## src/rtl/mgt_01_wb_arbiter_pkg.sv

```systemverilog
// Shared types for the integer writeback path.
//   i_register_e : integer register names X0..X31 (X0 is hardwired zero)
//   data_bus_t   : 32-bit result/data word
//   wb_req_t     : one pending register write {rd, data}
//   wb_state_e   : arbiter FSM state (NORMAL / FORCE)
//   wb_src_e     : which source owns the write port in a given cycle
package mgt_01_wb_arbiter_pkg;

  localparam int XLEN      = 32;
  localparam int NUM_IREGS = 32;

  typedef enum logic [4:0] {
    X0,  X1,  X2,  X3,  X4,  X5,  X6,  X7,
    X8,  X9,  X10, X11, X12, X13, X14, X15,
    X16, X17, X18, X19, X20, X21, X22, X23,
    X24, X25, X26, X27, X28, X29, X30, X31
  } i_register_e;

  typedef logic [XLEN-1:0] data_bus_t;

  typedef struct packed {
    i_register_e rd;
    data_bus_t   data;
  } wb_req_t;

  typedef enum logic {
    WB_NORMAL = 1'b0,
    WB_FORCE  = 1'b1
  } wb_state_e;

  typedef enum logic [1:0] {
    SRC_NONE   = 2'd0,
    SRC_ALU    = 2'd1,
    SRC_FIFO   = 2'd2,
    SRC_BYPASS = 2'd3
  } wb_src_e;

  // One-hot register mask for a destination register.
  function automatic logic [NUM_IREGS-1:0] reg_onehot(input i_register_e rd);
    logic [NUM_IREGS-1:0] one;
    one = {{(NUM_IREGS-1){1'b0}}, 1'b1};
    return one << rd;
  endfunction

endpackage

```

## src/rtl/mgt_01_wb_arbiter_fifo.sv

```systemverilog
// Small synchronous FIFO of pending M-unit writebacks.
//   clk, rst      : clock, asynchronous active-high reset (empties the FIFO)
//   push, push_data : enqueue one wb_req_t (caller never pushes when full)
//   pop           : drop the head entry (caller never pops when empty)
//   head          : current head entry (valid when !empty)
//   full, empty   : occupancy flags from the wrap-bit pointer compare
//   entry_valid, entry_rd : per-slot occupancy and destination, for the pending mask
module mgt_01_wb_arbiter_fifo
  import mgt_01_wb_arbiter_pkg::*;
#(
  parameter int DEPTH = 2
) (
  input  logic                  clk,
  input  logic                  rst,
  input  logic                  push,
  input  wb_req_t               push_data,
  input  logic                  pop,
  output wb_req_t               head,
  output logic                  full,
  output logic                  empty,
  output logic [DEPTH-1:0]      entry_valid,
  output logic [DEPTH-1:0][4:0] entry_rd
);

  localparam int AW = $clog2(DEPTH);

  // Pointers carry one extra wrap bit so full and empty are distinguishable.
  logic [AW:0] wr_ptr_reg;
  logic [AW:0] rd_ptr_reg;
  logic [AW:0] count;
  wb_req_t     mem [DEPTH];

  always_ff @(posedge clk or posedge rst) begin
    if (rst) begin
      wr_ptr_reg <= '0;
      rd_ptr_reg <= '0;
    end else begin
      if (push) wr_ptr_reg <= wr_ptr_reg + 1'b1;
      if (pop)  rd_ptr_reg <= rd_ptr_reg + 1'b1;
    end
  end

  // Storage needs no reset: entries are only observed through the pointers.
  always_ff @(posedge clk) begin
    if (push) mem[wr_ptr_reg[AW-1:0]] <= push_data;
  end

  assign count = wr_ptr_reg - rd_ptr_reg;
  assign empty = (wr_ptr_reg == rd_ptr_reg);
  assign full  = (wr_ptr_reg[AW] != rd_ptr_reg[AW]) &&
                 (wr_ptr_reg[AW-1:0] == rd_ptr_reg[AW-1:0]);
  assign head  = mem[rd_ptr_reg[AW-1:0]];

  // A slot is live when its distance from the head (mod DEPTH) is below the count.
  for (genvar gi = 0; gi < DEPTH; gi++) begin : g_slot
    logic [AW-1:0] slot_ofs;
    assign slot_ofs        = AW'(gi) - rd_ptr_reg[AW-1:0];
    assign entry_valid[gi] = ({1'b0, slot_ofs} < count);
    assign entry_rd[gi]    = mem[gi].rd;
  end

endmodule

```

## src/rtl/mgt_01_wb_arbiter.sv

```systemverilog
// Writeback arbiter: drives the single write port of the integer register file.
//   clk_i, rst_i          : clock, asynchronous active-high reset
//   alu_valid_i/rd/data   : fixed-latency ALU result (highest normal priority)
//   alu_stall_o           : ALU result not taken this cycle (only in FORCE)
//   mu_valid_i/rd/data    : M-unit result, transferred when valid && mu_ready_o
//   mu_ready_o            : FIFO not full (registered state only)
//   we_o/w_iaddr_o/wr_idata_o : registered register-file write port
//   pend_mask_o           : bit r set while a buffered M-unit result targets r
// Losing M-unit results are buffered; after MAX_WAIT consecutive denials of a
// non-empty FIFO the head is forced through for one cycle while the ALU stalls.
module mgt_01_wb_arbiter
  import mgt_01_wb_arbiter_pkg::*;
#(
  parameter int FIFO_DEPTH = 2,
  parameter int MAX_WAIT   = 4
) (
  input  logic        clk_i,
  input  logic        rst_i,
  input  logic        alu_valid_i,
  input  logic [4:0]  alu_rd_i,
  input  logic [31:0] alu_data_i,
  output logic        alu_stall_o,
  input  logic        mu_valid_i,
  output logic        mu_ready_o,
  input  logic [4:0]  mu_rd_i,
  input  logic [31:0] mu_data_i,
  output logic        we_o,
  output logic [4:0]  w_iaddr_o,
  output logic [31:0] wr_idata_o,
  output logic [31:0] pend_mask_o
);

  localparam int WCW = (MAX_WAIT > 1) ? $clog2(MAX_WAIT) : 1;

  wb_state_e   state_reg, state_next;
  logic [WCW-1:0] wait_cnt_reg, wait_cnt_next;

  wb_src_e     grant_src;
  wb_req_t     sel_req;
  wb_req_t     mu_req;
  wb_req_t     fifo_head;
  logic        fifo_full, fifo_empty, fifo_push, fifo_pop;
  logic        denied;
  logic [FIFO_DEPTH-1:0]      entry_valid;
  logic [FIFO_DEPTH-1:0][4:0] entry_rd;

  logic        we_reg;
  i_register_e waddr_reg;
  data_bus_t   wdata_reg;

  assign mu_req.rd   = i_register_e'(mu_rd_i);
  assign mu_req.data = mu_data_i;

  // ---------------- FSM: state register ----------------
  always_ff @(posedge clk_i or posedge rst_i) begin
    if (rst_i) begin
      state_reg    <= WB_NORMAL;
      wait_cnt_reg <= '0;
    end else begin
      state_reg    <= state_next;
      wait_cnt_reg <= wait_cnt_next;
    end
  end

  // A denial is a NORMAL cycle where the ALU beats a waiting FIFO head.
  assign denied = (state_reg == WB_NORMAL) && alu_valid_i && !fifo_empty;

  // ---------------- FSM: next state ----------------
  always_comb begin
    state_next    = state_reg;
    wait_cnt_next = wait_cnt_reg;
    case (state_reg)
      WB_NORMAL: begin
        if (denied) begin
          if (wait_cnt_reg == WCW'(MAX_WAIT - 1)) begin
            state_next    = WB_FORCE;
            wait_cnt_next = '0;
          end else begin
            wait_cnt_next = wait_cnt_reg + 1'b1;
          end
        end else begin
          wait_cnt_next = '0;
        end
      end
      WB_FORCE: begin
        state_next    = WB_NORMAL;
        wait_cnt_next = '0;
      end
      default: begin
        state_next    = WB_NORMAL;
        wait_cnt_next = '0;
      end
    endcase
  end

  // ---------------- FSM: outputs / grant ----------------
  always_comb begin
    grant_src = SRC_NONE;
    if (state_reg == WB_FORCE)  grant_src = SRC_FIFO;
    else if (alu_valid_i)       grant_src = SRC_ALU;
    else if (!fifo_empty)       grant_src = SRC_FIFO;
    else if (mu_valid_i)        grant_src = SRC_BYPASS;
  end

  assign alu_stall_o = (state_reg == WB_FORCE);
  assign mu_ready_o  = !fifo_full;

  always_comb begin
    sel_req = fifo_head;
    case (grant_src)
      SRC_ALU: begin
        sel_req.rd   = i_register_e'(alu_rd_i);
        sel_req.data = alu_data_i;
      end
      SRC_BYPASS: sel_req = mu_req;
      default:    sel_req = fifo_head;
    endcase
  end

  // A bypassed M-unit result goes straight to the port and is never buffered.
  assign fifo_pop  = (grant_src == SRC_FIFO);
  assign fifo_push = mu_valid_i && !fifo_full && (grant_src != SRC_BYPASS);

  mgt_01_wb_arbiter_fifo #(
    .DEPTH (FIFO_DEPTH)
  ) u_fifo (
    .clk         (clk_i),
    .rst         (rst_i),
    .push        (fifo_push),
    .push_data   (mu_req),
    .pop         (fifo_pop),
    .head        (fifo_head),
    .full        (fifo_full),
    .empty       (fifo_empty),
    .entry_valid (entry_valid),
    .entry_rd    (entry_rd)
  );

  // ---------------- output registers ----------------
  // Writes to X0 consume the grant but never raise the enable.
  always_ff @(posedge clk_i or posedge rst_i) begin
    if (rst_i) begin
      we_reg    <= 1'b0;
      waddr_reg <= X0;
      wdata_reg <= '0;
    end else begin
      we_reg <= (grant_src != SRC_NONE) && (sel_req.rd != X0);
      if (grant_src != SRC_NONE) begin
        waddr_reg <= sel_req.rd;
        wdata_reg <= sel_req.data;
      end
    end
  end

  assign we_o       = we_reg;
  assign w_iaddr_o  = waddr_reg;
  assign wr_idata_o = wdata_reg;

  // ---------------- pending-register mask ----------------
  logic [FIFO_DEPTH-1:0][NUM_IREGS-1:0] entry_mask;

  for (genvar gi = 0; gi < FIFO_DEPTH; gi++) begin : g_pend
    assign entry_mask[gi] = entry_valid[gi] ?
                            reg_onehot(i_register_e'(entry_rd[gi])) : '0;
  end

  always_comb begin
    pend_mask_o = '0;
    for (int e = 0; e < FIFO_DEPTH; e++) begin
      pend_mask_o = pend_mask_o | entry_mask[e];
    end
    pend_mask_o[0] = 1'b0;
  end

endmodule

```

## config.mk

```make
export PLATFORM = asap7
export DESIGN_NAME = mgt_01_wb_arbiter
export DESIGN_NICKNAME = d
export VERILOG_FILES = /design/src/rtl/mgt_01_wb_arbiter_pkg.sv /design/src/rtl/mgt_01_wb_arbiter_fifo.sv /design/src/rtl/mgt_01_wb_arbiter.sv
export SDC_FILE = /design/constraint.sdc
export NUM_CORES = 1
export LEC_CHECK = 0
export ABC_AREA = 1
export BUFFER_PORTS_ARGS = -buffer_cell BUFx2_ASAP7_75t_R
export CAP_MARGIN = 20
export CORE_AREA = 1 1 14.5 14.7
export CORNER = TC
export CTS_CLUSTER_SIZE = 12
export DETAILED_ROUTE_END_ITERATION = 12
export DIE_AREA = 0 0 15.5 15.7
export GPL_ROUTABILITY_DRIVEN = 0
export PLACE_DENSITY = 0.89
export SLEW_MARGIN = 20
export SYNTH_ARGS = -nofsm -noshare
export SYNTH_HDL_FRONTEND = slang
export SYNTH_HIERARCHICAL = 1
export SYNTH_MINIMUM_KEEP_SIZE = 0
export SYNTH_SLANG_ARGS = --single-unit
export TNS_END_PERCENT = 100
```

## constraint.sdc

```tcl
# times in ps, capacitances in fF
create_clock -name clk_i -period 890 [get_ports clk_i]
set_input_delay 89 -clock clk_i [delete_from_list [all_inputs] [get_ports clk_i]]
set_output_delay 89 -clock clk_i [all_outputs]
set_load 3 [all_outputs]
```

==> impl_metrics.py, run 1 <==
metrics = {
    "clocking": {
        "clk_path_buf_depth": 2,
        "numCtsBuffers": 17,
        "h-tree-depth": 4,
        "clkTransAtPathRegs_ps": 13,
        "root_buffer": "BUFx4",
        "clock_sinks": 119,
        "holdBufCountCts": 0,
        "postCtsSetupBuffers": 0,
        "clock_latency_ps": 83,
        "cts_tree": "done",
        "cts_resized": 0,
    },
    "sta": {
        "finClkSkew_ps": 6.04,
        "fin_setup_tns_ps": 0,
        "hold_viol_final": 0,
        "fin_crit_sh": 0.640,
        "setup_viol": 0,
        "rsz0062_at_grt": "no",
        "worst_pin_slew_ps": 232,
        "slew_viol_final": 0,
        "fmax_mhz": 1760,
        "min_period_ps": 569,
        "worst_slack_ps": 321,
        "maxSlewHeadroom": 0.275,
    },
    "layout": {
        "fin_nets": 997,
        "fin_cells": 1032,
        "finalInstanceArea_um2": 113,
        "largest_reg_flops": 74,
        "drive_above_1_share": 0.239,
        "num-fill-cells": 985,
        "seq_area_um2": 38.6,
        "n_antenna_cell": 0,
        "multi_input_area_um2": 46.9,
        "syn2layout_area_growth_pct": 16.0,
    },
    "place": {
        "hpwl_mm": 1.35,
        "place_area_um2": 108,
        "placed_cells": 1000,
        "pre_cts_slack_ps": 379,
        "io_buffers": 148,
    },
    "synth": {
        "synth_simple_gate_area_frac": 0.173,
        "ys_seq_area_frac": 0.397,
        "yosysTopAreaCell": "DFFHQNx1",
        "synth_xor_area_frac": 0.0115,
        "yosysMostFrequentCell": "INVx1",
        "ys_seq_elements": 119,
        "synth_comb_area_leader": "compound AO/OA/AOI/OAI gates",
        "syn_inst": 763,
        "synth.distinct_cells": 31,
        "syn_avg_cell_area_um2": 0.128,
        "synth_top_flop_cell": "DFFHQNx1",
        "syn_area_um2": 97.3,
        "synth_compound_gate_area_share": 0.298,
        "ys_top_cells_by_count": "INVx1 (128), NOR2x1 (84), AO21x1 (75)",
        "ys_warn_count": 33,
        "synth_area_leaders": "DFFHQNx1 (22%), DFFASRHQNx1 (18%), NOR2x1 (7.6%)",
        "synthArstFlopShare": 0.378,
        "synth.top_cell.area_share": 0.222,
        "synth_fa_ha_area_frac": 0,
    },
    "setup_path": {
        "crit_path_end_kind": "output port",
        "crit_fanout": 66,
        "critPathKind": "flop to output port",
        "required_ps": 801,
        "path_delay_family": "buffers and inverters",
        "max_stage_delay_ps": 106,
        "cp-start-kind": "flop",
        "critPathBufInv": 4,
        "arrival_ps": 480,
        "cpMostUsedCell": "NAND2x1",
        "path_cells": "INVx2 -> BUFx3 -> NAND2x1 -> NAND2x1 -> INVx1 -> NOR2x1 -> AO32x1 -> BUFx2",
        "critical_path.slowest_cell": "DFFASRHQNx1",
    },
    "run": {
        "cap_violations": 0,
    },
    "floorplan": {
        "start_util": 0.536,
        "core_area_um2": 182,
        "die_area_um2": 243,
        "dieWidth_um": 15.5,
        "die_h_um": 15.7,
        "rows": 50,
        "io-pin-count": 150,
    },
    "drt": {
        "detailedRoute.firstPassIterationCount": 4,
        "wirelength_mm": 1.92,
        "vias": 7026,
        "drt_iter0_drc": 210,
        "routed_via_density": 6.81,
        "ant_nets": 0,
        "drc_errors": 0,
        "wl_per_cell_um": 1.86,
    },
    "worst_hold_path": {
        "hold_path.class": "input pin to async pin",
    },
    "global_routing": {
        "grt_pass1_wl_mm": 3.10,
        "grt_util_all_layers": 0.0972,
        "grt_overflow": 0,
        "grt_pass1_vias": 6677,
        "grt_max_degree": 67,
    },
    "run_status": {
        "status": "finished clean",
    },
    "power_and_ir_drop": {
        "ir_worst_vdd_v": 0.00336,
        "powerDensity_nw_per_um2": 9560,
        "leakagePower_nw": 85.9,
    },
}
[final cells by class]
class / count / share of cell area
inverter: 133 / 0.0526
tap: 100 / 0.0258
clock buffer: 27 / 0.0433
multi-input combinational: 449 / 0.416
clock inverter: 5 / 0.00323
sequential: 119 / 0.342
timing repair buffer: 153 / 0.0994
tie: 46 / 0.0178
[placed cells by master, fill, tap and decap left out, types with 31 or more instances in the layout]
cell type	n
AO21x1	75
DFFASRHQNx1	45
DFFHQNx1	74
AOI21x1	41
AO32x1	31
NOR2x1	84
OAI21x1	42
AOI22x1	50
INVx1	127
TIEHIx1	45
NAND2x1	61
BUFx2	150
[layer usage]
layer	global-route usage	routed length (um)	vias to the layer above
M1	-	-	2772
M2	0.222	756	3716
M3	0.180	882	421
M4	0.0301	161	115
M5	0.0471	123	2
M6	0	0	0
M7	0	0	-
[per-stage QoR]
stage	power [mW]	util	hold WS [ps]
floorplan	0.847	-	50.2
global placement	0.896	0.593	51.3
detailed placement	0.906	0.593	52.0
CTS	1.08	0.622	12.4
global route	1.12	0.622	10.9
finish	1.08	0.622	13.8
[final timing paths]
check,from,end,slack [ps],depth (start not counted)
worst max-delay path,u_fifo/rd_ptr_reg[0]$_DFFE_PP0P_,pend_mask_o[12],321,8
worst min-delay path,rst_i,u_fifo/wr_ptr_reg[0]$_DFFE_PP0P_,14,2
worst max register to register,u_fifo/rd_ptr_reg[0]$_DFFE_PP0P_,u_fifo/mem[1][1]$_DFFE_PP_,343,8
worst min register to register,u_fifo/mem[0][34]$_DFFE_PP_,u_fifo/mem[0][34]$_DFFE_PP_,52,1
max in group asynchronous,rst_i,wr_idata_o[28]$_DFFE_PP0P_,791,2
min in group clk_i,alu_data_i[10],wr_idata_o[10]$_DFFE_PP0P_,28,3
[worst register-to-register path: cells and delay by family (launching register included)]
kind / cells / stage delay (ps)
simple gates: 4 / 200
buf+inv: 1 / 104
flops: 1 / 106
compound gates: 2 / 62
xor+xnor: 1 / 57
[power by group]
group	internal (mW)	switching, mW	total, mW	leakage, nW
sequential	0.301	0.0672	0.368	24.8
combinational	0.214	0.322	0.536	53.6
clock	0.112	0.0640	0.176	7.46
total	0.627	0.453	1.08	85.9
[logic make-up after synthesis]
logic type,after synthesis
buf+inv,192
other cells,3
flops,119
xor+xnor,7
simple gates,187
compound gates,255
(Power assumes the default switching activity.)
==> inputs of run 2 (changes only) <==
==> constraint.sdc (replaced) <==
# times in ps, capacitances in fF
create_clock -name clk_i -period 565 [get_ports clk_i]
set_input_delay 56.5 -clock clk_i [delete_from_list [all_inputs] [get_ports clk_i]]
set_output_delay 56.5 -clock clk_i [all_outputs]
set_load 3 [all_outputs]
==> run 2 against run 1 <==
  * Register-to-register slack got worse by 220 ps
  * Setup slack got worse by 190 ps
  * Via count rose by 4.9%
  * Final area rose by 4.6%
  * Sequential share of layout area fell by 1.5 points
  * Flip-flop and latch count did not move
  * Die area did not move
  * Hold slack got worse by 2.0 ps
==> impl_metrics.py, run 2 (synthesis gave the netlist of run 1 again) <==
metrics = {
    "clocking": {
        "numCtsBuffers": 17,
        "cts_tree": "done",
        "clock_sinks": 119,
        "clk_path_buf_depth": 2,
        "h-tree-depth": 4,
        "cts_resized": 0,
        "root_buffer": "BUFx4",
        "clkTransAtPathRegs_ps": 15,
        "clock_latency_ps": 83,
    },
    "sta": {
        "fin_crit_sh": 0.777,
        "slew_viol_final": 0,
        "setup_viol": 0,
        "min_period_ps": 439,
        "worst_pin_slew_ps": 245,
        "rsz0062_at_grt": "no",
        "hold_viol_final": 0,
        "finClkSkew_ps": 4.88,
        "fin_setup_tns_ps": 0,
        "fmax_mhz": 2280,
        "maxSlewHeadroom": 0.234,
    },
    "drt": {
        "highest_layer": "M5",
        "wirelength_mm": 1.99,
        "dr_wl_m3_um": 985,
        "drt_iter0_drc": 171,
        "detailedRoute.firstPassIterationCount": 4,
        "drt-m2-wl_um": 722,
        "drc_errors": 0,
        "dr_wl_m4_um": 179,
        "ant_nets": 0,
        "routed_via_density": 6.72,
        "wl_per_cell_um": 1.81,
        "vias": 7371,
    },
    "layout": {
        "fin_nets": 1062,
        "largest_reg_flops": 74,
        "n_antenna_cell": 0,
        "drive_above_1_share": 0.289,
        "final_cell_mix": "BUFx2 (212), INVx1 (127), NOR2x1 (84)",
        "syn2layout_area_growth_pct": 21.3,
        "fin_util": 0.650,
        "final_common_cell": "BUFx2",
        "finalInstanceArea_um2": 118,
    },
    "setup_path": {
        "arrival_ps": 505,
        "cp-start-kind": "flop",
        "required_ps": 631,
        "critPathKind": "flop to flop",
        "crit_fanout": 32,
        "crit_path_end_kind": "flop",
    },
    "floorplan": {
        "die_h_um": 15.7,
        "core_area_um2": 182,
        "dieWidth_um": 15.5,
        "io-pin-count": 150,
        "start_util": 0.536,
        "die_area_um2": 243,
        "rows": 50,
    },
    "global_routing": {
        "grt_overflow": 0,
        "grt_pass1_wl_mm": 3.19,
        "grt_max_degree": 66,
        "grt_util_all_layers": 0.0999,
        "grt_pass1_vias": 7084,
    },
    "run_status": {
        "status": "finished clean",
    },
    "worst_hold_path": {
        "hold_path.class": "input pin to flop",
    },
    "power_and_ir_drop": {
        "powerDensity_nw_per_um2": 14500,
        "ir_worst_vdd_v": 0.00525,
        "leakagePower_nw": 91.0,
    },
    "place": {
        "place_area_um2": 108,
        "io_buffers": 148,
        "hpwl_mm": 1.34,
    },
    "run": {
        "cap_violations": 0,
    },
}
-- run 2: cell type report --
class                           count  area, um^2
Tap cell                          100        2.92
Clock inverter                     11        1.25
Tie cell                           46        2.01
Multi-Input combinational cell    449        46.9
Inverter                          133        5.93
Fill cell                         865        63.5
Clock buffer                       21        4.16
Sequential cell                   119        38.6
Timing Repair Buffer              218        16.2
-- run 2: final timing paths --
path | endpoint | startpoint | depth (start not counted) | slack (ps)
worst min register to register | u_fifo/mem[0][32]$_DFFE_PP_ | u_fifo/mem[0][32]$_DFFE_PP_ | 1 | 52
worst max-delay path | u_fifo/mem[0][17]$_DFFE_PP_ | u_fifo/rd_ptr_reg[0]$_DFFE_PP0P_ | 8 | 126
worst min-delay path | wr_idata_o[23]$_DFFE_PP0P_ | alu_data_i[23] | 4 | 12
min in group asynchronous | u_fifo/rd_ptr_reg[1]$_DFFE_PP0P_ | rst_i | 4 | 15
worst max register to register | u_fifo/mem[0][17]$_DFFE_PP_ | u_fifo/rd_ptr_reg[0]$_DFFE_PP0P_ | 8 | 126
max in group asynchronous | wr_idata_o[18]$_DFFE_PP0P_ | rst_i | 3 | 482
-- run 2: worst max-delay path, cell delays in order, from the launching register on --
cell and delay [ps]:
DFFASRHQNx1 106, XOR2x2 56, NOR2x1 25, NAND2x1 23, OA211x2 40, AND2x2 65, BUFx6f 52, NAND2x1 21
OAI21x1 11
-- run 2: routing by layer --
metal,global-route usage,up-vias
M7,0,-
M6,0,0
M5,0.0382,0
M4,0.0308,114
M3,0.204,482
M2,0.215,3873
M1,-,2902
-- run 2: through the flow --
step | hold WS [ps] | std cells | worst slack (ps) | total power, mW
3_3_place_gp | 51.4 | 1001 | 145 | 1.41
5_1_grt | 7.20 | 1097 | 116 | 1.77
3_5_place_dp | 52.0 | 1001 | 140 | 1.43
4_1_cts | 0.948 | 1096 | 128 | 1.71
6_report | 11.8 | 1097 | 126 | 1.71
2_1_floorplan | 44.0 | 806 | 244 | 1.33
-- run 2: timing repair --
action,4_1_cts,5_1_grt
hold endpoints to repair,88,1
hold buffers,63,1
setup buffers,0,0
-- run 2: power by group --
part	total (mW)	switching (mW)	internal, mW
Clock	0.277	0.115	0.162
Combinational	0.854	0.512	0.342
Sequential	0.580	0.105	0.474
